## src/rtl/collatz_range_browser.sv

```systemverilog
// collatz_range_browser
//   Board-level control between pushbuttons/switches and a Collatz "range"
//   engine. Debounces the keys, launches a run from the switch value, waits
//   for the engine with a watchdog, then lets the user browse the per-n
//   iteration counts with up/down/home keys (with hold-to-auto-repeat).
//
// Ports
//   clk         system clock
//   reset_n     asynchronous active-low reset
//   key_n[3:0]  raw active-low buttons: [3] go, [2] home/clear, [1] up, [0] down
//   sw          start value n
//   eng_go      one-cycle run pulse to the engine
//   eng_start   engine start value (LAUNCH/RUN) or result index (BROWSE)
//   eng_done    engine completion pulse
//   eng_count   engine iteration count for the current index
//   disp_n      n to display
//   disp_count  iteration count to display
//   busy        high while launching/running
//   error       high after a run timed out
module collatz_range_browser #(
  parameter int N_BITS          = 12,
  parameter int COUNT_BITS      = 16,
  parameter int RANGE_WORDS     = 256,
  parameter int ADDR_BITS       = 8,
  parameter int DEBOUNCE_CYCLES = 1000000,
  parameter int REPEAT_DELAY    = 25000000,
  parameter int REPEAT_RATE     = 5000000,
  parameter int READ_LAT        = 1,
  parameter int TIMEOUT_CYCLES  = 50000000,
  parameter int WRAP            = 0
) (
  input  logic                  clk,
  input  logic                  reset_n,
  input  logic [3:0]            key_n,
  input  logic [N_BITS-1:0]     sw,
  output logic                  eng_go,
  output logic [31:0]           eng_start,
  input  logic                  eng_done,
  input  logic [COUNT_BITS-1:0] eng_count,
  output logic [N_BITS-1:0]     disp_n,
  output logic [COUNT_BITS-1:0] disp_count,
  output logic                  busy,
  output logic                  error
);

  localparam int DB_W  = $clog2(DEBOUNCE_CYCLES + 1);
  localparam int RPT_W = $clog2(REPEAT_DELAY + REPEAT_RATE + 1);
  localparam int WD_W  = $clog2(TIMEOUT_CYCLES + 1);
  localparam int LAT_W = $clog2(READ_LAT + 2);

  localparam logic [DB_W-1:0]      DB_MAX  = DB_W'(DEBOUNCE_CYCLES - 1);
  localparam logic [RPT_W-1:0]     RD_MAX  = RPT_W'(REPEAT_DELAY - 1);
  localparam logic [RPT_W-1:0]     RR_MAX  = RPT_W'(REPEAT_RATE - 1);
  localparam logic [WD_W-1:0]      WD_MAX  = WD_W'(TIMEOUT_CYCLES - 1);
  localparam logic [LAT_W-1:0]     LAT_MAX = LAT_W'(READ_LAT);
  localparam logic [ADDR_BITS-1:0] OFF_MAX = ADDR_BITS'(RANGE_WORDS - 1);

  // ---------------------------------------------------------------------
  // Key path: 2-flop synchroniser (stored active-high), debouncer, edge
  // detector, and auto-repeat on the up/down keys.
  // ---------------------------------------------------------------------
  logic [3:0] sync1_q, sync2_q;
  logic [3:0] key_ev;

  always_ff @(posedge clk or negedge reset_n) begin
    if (!reset_n) begin
      sync1_q <= '0;
      sync2_q <= '0;
    end else begin
      sync1_q <= ~key_n;
      sync2_q <= sync1_q;
    end
  end

  for (genvar gi = 0; gi < 4; gi++) begin : g_key
    logic [DB_W-1:0] db_cnt_q, db_cnt_d;
    logic            level_q, level_d;
    logic            prev_q;
    logic            press;

    // The counter only runs while the synced sample disagrees with the
    // debounced level; any agreeing sample restarts it.
    always_comb begin
      db_cnt_d = '0;
      level_d  = level_q;
      if (sync2_q[gi] != level_q) begin
        if (db_cnt_q == DB_MAX) begin
          level_d = sync2_q[gi];
        end else begin
          db_cnt_d = db_cnt_q + 1'b1;
        end
      end
    end

    always_ff @(posedge clk or negedge reset_n) begin
      if (!reset_n) begin
        db_cnt_q <= '0;
        level_q  <= 1'b0;
        prev_q   <= 1'b0;
      end else begin
        db_cnt_q <= db_cnt_d;
        level_q  <= level_d;
        prev_q   <= level_q;
      end
    end

    assign press = level_q & ~prev_q;

    if (gi < 2) begin : g_rpt
      logic [RPT_W-1:0] rpt_cnt_q, rpt_cnt_d;
      logic             rpt_first_q, rpt_first_d;
      logic             rpt_fire;

      // Counting starts the cycle after the press edge, so a fire at
      // count == DELAY-1 lands exactly DELAY cycles after the press.
      // Releasing the key returns to the defaults, cancelling any repeat.
      always_comb begin
        rpt_cnt_d   = '0;
        rpt_first_d = 1'b1;
        rpt_fire    = 1'b0;
        if (level_q && prev_q) begin
          rpt_first_d = rpt_first_q;
          rpt_cnt_d   = rpt_cnt_q + 1'b1;
          if (rpt_first_q && (rpt_cnt_q == RD_MAX)) begin
            rpt_fire    = 1'b1;
            rpt_cnt_d   = '0;
            rpt_first_d = 1'b0;
          end else if (!rpt_first_q && (rpt_cnt_q == RR_MAX)) begin
            rpt_fire  = 1'b1;
            rpt_cnt_d = '0;
          end
        end
      end

      always_ff @(posedge clk or negedge reset_n) begin
        if (!reset_n) begin
          rpt_cnt_q   <= '0;
          rpt_first_q <= 1'b1;
        end else begin
          rpt_cnt_q   <= rpt_cnt_d;
          rpt_first_q <= rpt_first_d;
        end
      end

      assign key_ev[gi] = press | rpt_fire;
    end else begin : g_norpt
      assign key_ev[gi] = press;
    end
  end

  // Fixed priority go > home > up > down; losers in the same cycle are dropped.
  logic ev_go, ev_home, ev_up, ev_dn;
  assign ev_go   = key_ev[3];
  assign ev_home = key_ev[2] & ~key_ev[3];
  assign ev_up   = key_ev[1] & ~(key_ev[3] | key_ev[2]);
  assign ev_dn   = key_ev[0] & ~(key_ev[3] | key_ev[2] | key_ev[1]);

  // ---------------------------------------------------------------------
  // Control FSM
  // ---------------------------------------------------------------------
  typedef enum logic [2:0] {
    S_IDLE,
    S_LAUNCH,
    S_RUN,
    S_BROWSE,
    S_ERROR
  } state_t;

  state_t                 state_q, state_d;
  logic [N_BITS-1:0]      base_q, base_d;
  logic [ADDR_BITS-1:0]   offset_q, offset_d;
  logic [WD_W-1:0]        wd_q, wd_d;
  logic [LAT_W-1:0]       settle_q, settle_d;

  logic                   eng_go_q, eng_go_d;
  logic [31:0]            eng_start_q, eng_start_d;
  logic [N_BITS-1:0]      disp_n_q, disp_n_d;
  logic [COUNT_BITS-1:0]  disp_count_q, disp_count_d;
  logic                   busy_q, busy_d;
  logic                   error_q, error_d;

  always_comb begin
    state_d  = state_q;
    base_d   = base_q;
    offset_d = offset_q;
    wd_d     = wd_q;
    case (state_q)
      S_IDLE: begin
        if (ev_go) begin
          base_d  = sw;
          state_d = S_LAUNCH;
        end
      end
      S_LAUNCH: begin
        wd_d    = '0;
        state_d = S_RUN;
      end
      S_RUN: begin
        // done takes precedence over a watchdog expiry in the same cycle
        if (eng_done) begin
          offset_d = '0;
          state_d  = S_BROWSE;
        end else if (wd_q == WD_MAX) begin
          state_d = S_ERROR;
        end else begin
          wd_d = wd_q + 1'b1;
        end
      end
      S_BROWSE: begin
        if (ev_go) begin
          base_d  = sw;
          state_d = S_LAUNCH;
        end else if (ev_home) begin
          offset_d = '0;
        end else if (ev_up) begin
          if (offset_q == OFF_MAX) begin
            offset_d = (WRAP != 0) ? '0 : offset_q;
          end else begin
            offset_d = offset_q + 1'b1;
          end
        end else if (ev_dn) begin
          if (offset_q == '0) begin
            offset_d = (WRAP != 0) ? OFF_MAX : offset_q;
          end else begin
            offset_d = offset_q - 1'b1;
          end
        end
      end
      S_ERROR: begin
        if (ev_go) begin
          base_d  = sw;
          state_d = S_LAUNCH;
        end else if (ev_home) begin
          state_d = S_IDLE;
        end
      end
      default: state_d = S_IDLE;
    endcase
  end

  // Outputs are registered from the next state so they line up with state_q
  // and clear immediately with the asynchronous reset.
  always_comb begin
    eng_go_d     = (state_d == S_LAUNCH);
    busy_d       = (state_d == S_LAUNCH) || (state_d == S_RUN);
    error_d      = (state_d == S_ERROR);
    eng_start_d  = 32'(base_d);
    disp_n_d     = base_d;
    disp_count_d = '0;

    // settle_q counts cycles since eng_start last moved to a new index; the
    // engine count is trusted once READ_LAT cycles have elapsed.
    settle_d = settle_q;
    if ((state_d == S_BROWSE) && ((state_q != S_BROWSE) || (offset_d != offset_q))) begin
      settle_d = '0;
    end else if (settle_q != LAT_MAX) begin
      settle_d = settle_q + 1'b1;
    end

    case (state_d)
      S_IDLE: begin
        eng_start_d = 32'(sw);
        disp_n_d    = sw;
      end
      S_BROWSE: begin
        eng_start_d = 32'(offset_d);
        // Truncated sum; the carry out of base+offset is deliberately dropped.
        disp_n_d    = base_d + N_BITS'(offset_d);
        if ((state_q == S_BROWSE) && (settle_q == LAT_MAX)) begin
          disp_count_d = eng_count;
        end else begin
          disp_count_d = disp_count_q;
        end
      end
      S_ERROR: begin
        disp_count_d = '1;
      end
      default: ;
    endcase
  end

  always_ff @(posedge clk or negedge reset_n) begin
    if (!reset_n) begin
      state_q      <= S_IDLE;
      base_q       <= '0;
      offset_q     <= '0;
      wd_q         <= '0;
      settle_q     <= '0;
      eng_go_q     <= 1'b0;
      eng_start_q  <= '0;
      disp_n_q     <= '0;
      disp_count_q <= '0;
      busy_q       <= 1'b0;
      error_q      <= 1'b0;
    end else begin
      state_q      <= state_d;
      base_q       <= base_d;
      offset_q     <= offset_d;
      wd_q         <= wd_d;
      settle_q     <= settle_d;
      eng_go_q     <= eng_go_d;
      eng_start_q  <= eng_start_d;
      disp_n_q     <= disp_n_d;
      disp_count_q <= disp_count_d;
      busy_q       <= busy_d;
      error_q      <= error_d;
    end
  end

  assign eng_go     = eng_go_q;
  assign eng_start  = eng_start_q;
  assign disp_n     = disp_n_q;
  assign disp_count = disp_count_q;
  assign busy       = busy_q;
  assign error      = error_q;

endmodule

```

## config.mk

```make
export PLATFORM = ihp-sg13g2
export DESIGN_NAME = collatz_range_browser
export DESIGN_NICKNAME = d
export VERILOG_FILES = /design/src/rtl/collatz_range_browser.sv
export SDC_FILE = /design/constraint.sdc
export NUM_CORES = 1
export LEC_CHECK = 0
export ABC_AREA = 1
export CORE_MARGIN = 24
export CORE_UTILIZATION = 60
export DETAILED_ROUTE_END_ITERATION = 8
export DONT_BUFFER_PORTS = 1
export PLACE_DENSITY = 0.8
export SYNTH_ARGS = -nofsm -noshare
export SYNTH_HDL_FRONTEND = slang
export SYNTH_SLANG_ARGS = --single-unit
```

## constraint.sdc

```tcl
create_clock -name clk -period 4.5 [get_ports clk]
set_clock_uncertainty 0.2 [all_clocks]
set_input_delay 0.675 -clock clk [delete_from_list [all_inputs] [get_ports clk]]
set_output_delay 0.675 -clock clk [all_outputs]
set_load 0.02 [all_outputs]
```

==> impl_metrics.py <==
metrics = {
    "setup_path": {
        "worstRegToRegCells": 38,
        "end_kind": "register",
        "crit_fanout": 4,
        "cp_common_cell": "nand2_1",
        "cp.arrival_ns": 3.02,
        "reg2reg_to": "g_key[0].g_rpt.rpt_cnt_q[24]",
        "worst-setup-path-type": "register to register",
        "crit_start": "g_key[0].g_rpt.rpt_cnt_q[0]",
        "startpoint_type": "register",
        "r2r_slack_ns": 1.44,
        "reg2reg_from": "g_key[0].g_rpt.rpt_cnt_q[0]",
        "critPathCapture": "g_key[0].g_rpt.rpt_cnt_q[24]",
        "crit_path_max_incr_delay_ns": 0.21,
        "cp.depth": 38,
        "critical_path_buf_inv_count": 14,
        "cpMaxStageDelayCell": "dfrbpq_1",
        "required_ns": 4.45,
        "critical_path.top_delay_family": "simple AND/OR/NAND/NOR gates",
    },
    "floorplanning": {
        "die_h_microns": 233.5,
        "io_pins": 98,
        "start_util": 0.6143,
        "fp.coreArea_sq_um": 33620,
        "fp-row-count": 48,
        "die_area_sq_um": 54530,
        "die_w_microns": 233.5,
        "taps": 0,
    },
    "timing": {
        "drv_fanout": 0,
        "setup_viol": 0,
        "fmax_mhz": 326.6,
        "finalCritPeriodShare": 0.6805,
        "report.final.hold_viol_count": 1,
        "period_needed_ns": 3.062,
        "fin_hold_ws_ns": -0.001661,
        "rsz0062_at_grt": "no",
        "max_slew.worst_pin.slew_ns": 0.3520,
        "timing.slew.headroom": 0.8596,
        "finalSetupTns_ns": 0,
        "drv_slew": 0,
    },
    "detailed_routing": {
        "wl_microns": 31160,
        "drtIter0Drc": 473,
        "vias_per_cell": 6.084,
        "ant_nets": 0,
        "avgRoutedWirePerCell_microns": 22.29,
        "drcViolationCount": 0,
        "vias": 8506,
        "dr.pass1.iters": 5,
    },
    "global_routing": {
        "grt_overflow": 0,
        "grt_usage": 0.07549,
        "first_global_vias": 8402,
        "grt_pass1_wl_microns": 50850,
        "grt_max_degree": 242,
        "antenna_found_initial": 0,
    },
    "yosys": {
        "synthCells": 1354,
        "synth_area_leaders": "dfrbpq_1, nor2_1, nor3_1, nand2_1, inv_1",
        "synth.ff_latch_count": 241,
        "ys_types": 32,
        "ys_warn_count": 1,
        "avgSynthCellArea_sq_um": 15.25,
        "synth_top_area_frac": 0.5718,
        "seq_area_frac_synth": 0.5718,
        "synth.cell_area_sq_um": 20650,
        "synth_top_area_cell": "dfrbpq_1",
    },
    "clock_tree": {
        "cts-root-buf": "buf_8",
        "path_clk_slew_ns": 0.02,
        "cts_buffers": 40,
        "clock_path_buffers": 3,
        "cts_resized": 0,
        "clock_latency_ns": 0.29,
        "clkSinkCount": 241,
        "htree_levels": 3,
        "cts_tree": "built",
    },
    "placed_design": {
        "place_area_sq_um": 20630,
        "place_hpwl_microns": 22520,
        "place_congestion": 0.4912,
        "io_buffers": 0,
    },
    "run_status": {
        "status": "finished with violations",
        "violations": "hold timing",
    },
    "pwr": {
        "cellPowerDensity_nw_per_um2": 252.9,
        "ir_worst_vdd_mv": 3.826,
        "leakage_nw": 838.7,
    },
    "cells_and_area": {
        "drive_above_1_share": 0.06152,
        "insertedDiodeCount": 0,
        "final_nets": 1432,
        "syn_to_final_growth_pct": 8.374,
        "final_area_sq_um": 22380,
        "mostFrequentLayoutCells": "dfrbpq_1, nor2_1, inv_1",
        "finalCoreUtilization": 0.6657,
        "layout_commonest_cell": "dfrbpq_1",
    },
    "min_path": {
        "min_path_type": "register to register",
    },
    "job": {
        "maxCapViolations": 0,
    },
}
[synthesized netlist by cell type (all sizes together)]
library cell	instances
nor3	155
nand3b	2
nor2b	39
xnor2	11
nor4	12
a21oi	27
tielo	1
xor2	5
nand4	11
a21o	2
a22oi	30
buf	47
nor2	237
o21ai	55
nand3	23
nand2b	25
nand2	210
dfrbpq	241
mux2	4
and2	2
and4	2
inv	211
and3	2
[per-layer routing]
layer	wire (microns)	GRT usage	up-vias	part of all wire
Metal1	-	-	4545	-
Metal2	17850	0.2015	3794	0.57
Metal3	12390	0.1103	165	0.40
Metal4	909	0	2	0.029
Metal5	17	0	-	0.00055
[power by group]
group | internal (mW) | total [mW] | switching [mW]
Combinational | 0.162 | 0.519 | 0.357
Clock | 1.21 | 1.81 | 0.603
Sequential | 3.17 | 3.33 | 0.158
Total | 4.54 | 5.66 | 1.12
[through the flow]
step | power (mW) | setup slack [ns] | std cells
after floorplan | 3.700 | 1.862 | 1373
after global placement | 3.841 | 1.654 | 1353
after detailed placement | 3.863 | 1.520 | 1353
after CTS | 5.682 | 1.471 | 1398
after global routing | 5.839 | 1.054 | 1398
final | 5.660 | 1.438 | 1398
[flip-flops by register name, summed over array words and instances (netlist names), 8 cells and up]
signal,flops
offset_q,8
wd_q,26
g_key.g_rpt.rpt_cnt_q,50
base_q,12
disp_count,16
g_key.db_cnt_q,80
disp_n,12
eng_start,12
[final cells by class]
type / count / area, sq um
Clock buffer: 42 / 1709
Timing Repair Buffer: 29 / 228.6
Clock inverter: 1 / 5.443
Multi-Input combinational cell: 854 / 7314
Inverter: 211 / 1170
Fill cell: 1532 / 11240
Sequential cell: 241 / 11810
Tie cell: 20 / 145.2
[repair_timing]
item	CTS	global route
hold buffers	2	0
setup buffers	0	0
endpoints found under the hold margin	2	0
[worst register-to-register path: cells and delay by family (launching register included)]
family / cells / stage delay, ns
buffers and inverters: 14 / 0.78
AND/OR/NAND/NOR: 24 / 1.74
flip-flops: 1 / 0.21
[worst min-delay path by stage]
| stage | slack (ns) | to | cells after the start | from |
|---|---|---|---|---|
| after detailed placement | -0.02 | sync2_q[2] | 0 | sync1_q[2] |
| final | -0.002 | sync2_q[0] | 0 | sync1_q[0] |
| after floorplan | -0.02 | sync2_q[0] | 0 | sync1_q[0] |
| after global routing | 0.009 | sync2_q[0] | 0 | sync1_q[0] |
| after CTS | 0.002 | sync2_q[0] | 0 | sync1_q[0] |
| after global placement | -0.01 | sync2_q[2] | 0 | sync1_q[2] |
[logic make-up (layout without fill, tap and decap cells)]
family | Yosys count | after routing | synth area share
AOI/OAI and AO/OA | 114 | 114 | 0.05355
xor gates and xnor gates | 16 | 16 | 0.01125
buffers and inverters | 258 | 283 | 0.07372
DFF | 241 | 241 | 0.5718
muxes | 4 | 4 | 0.003515
other | 1 | 20 | 0.0003515
and+or+nand+nor | 720 | 720 | 0.2858
(Power assumes the default switching activity.)
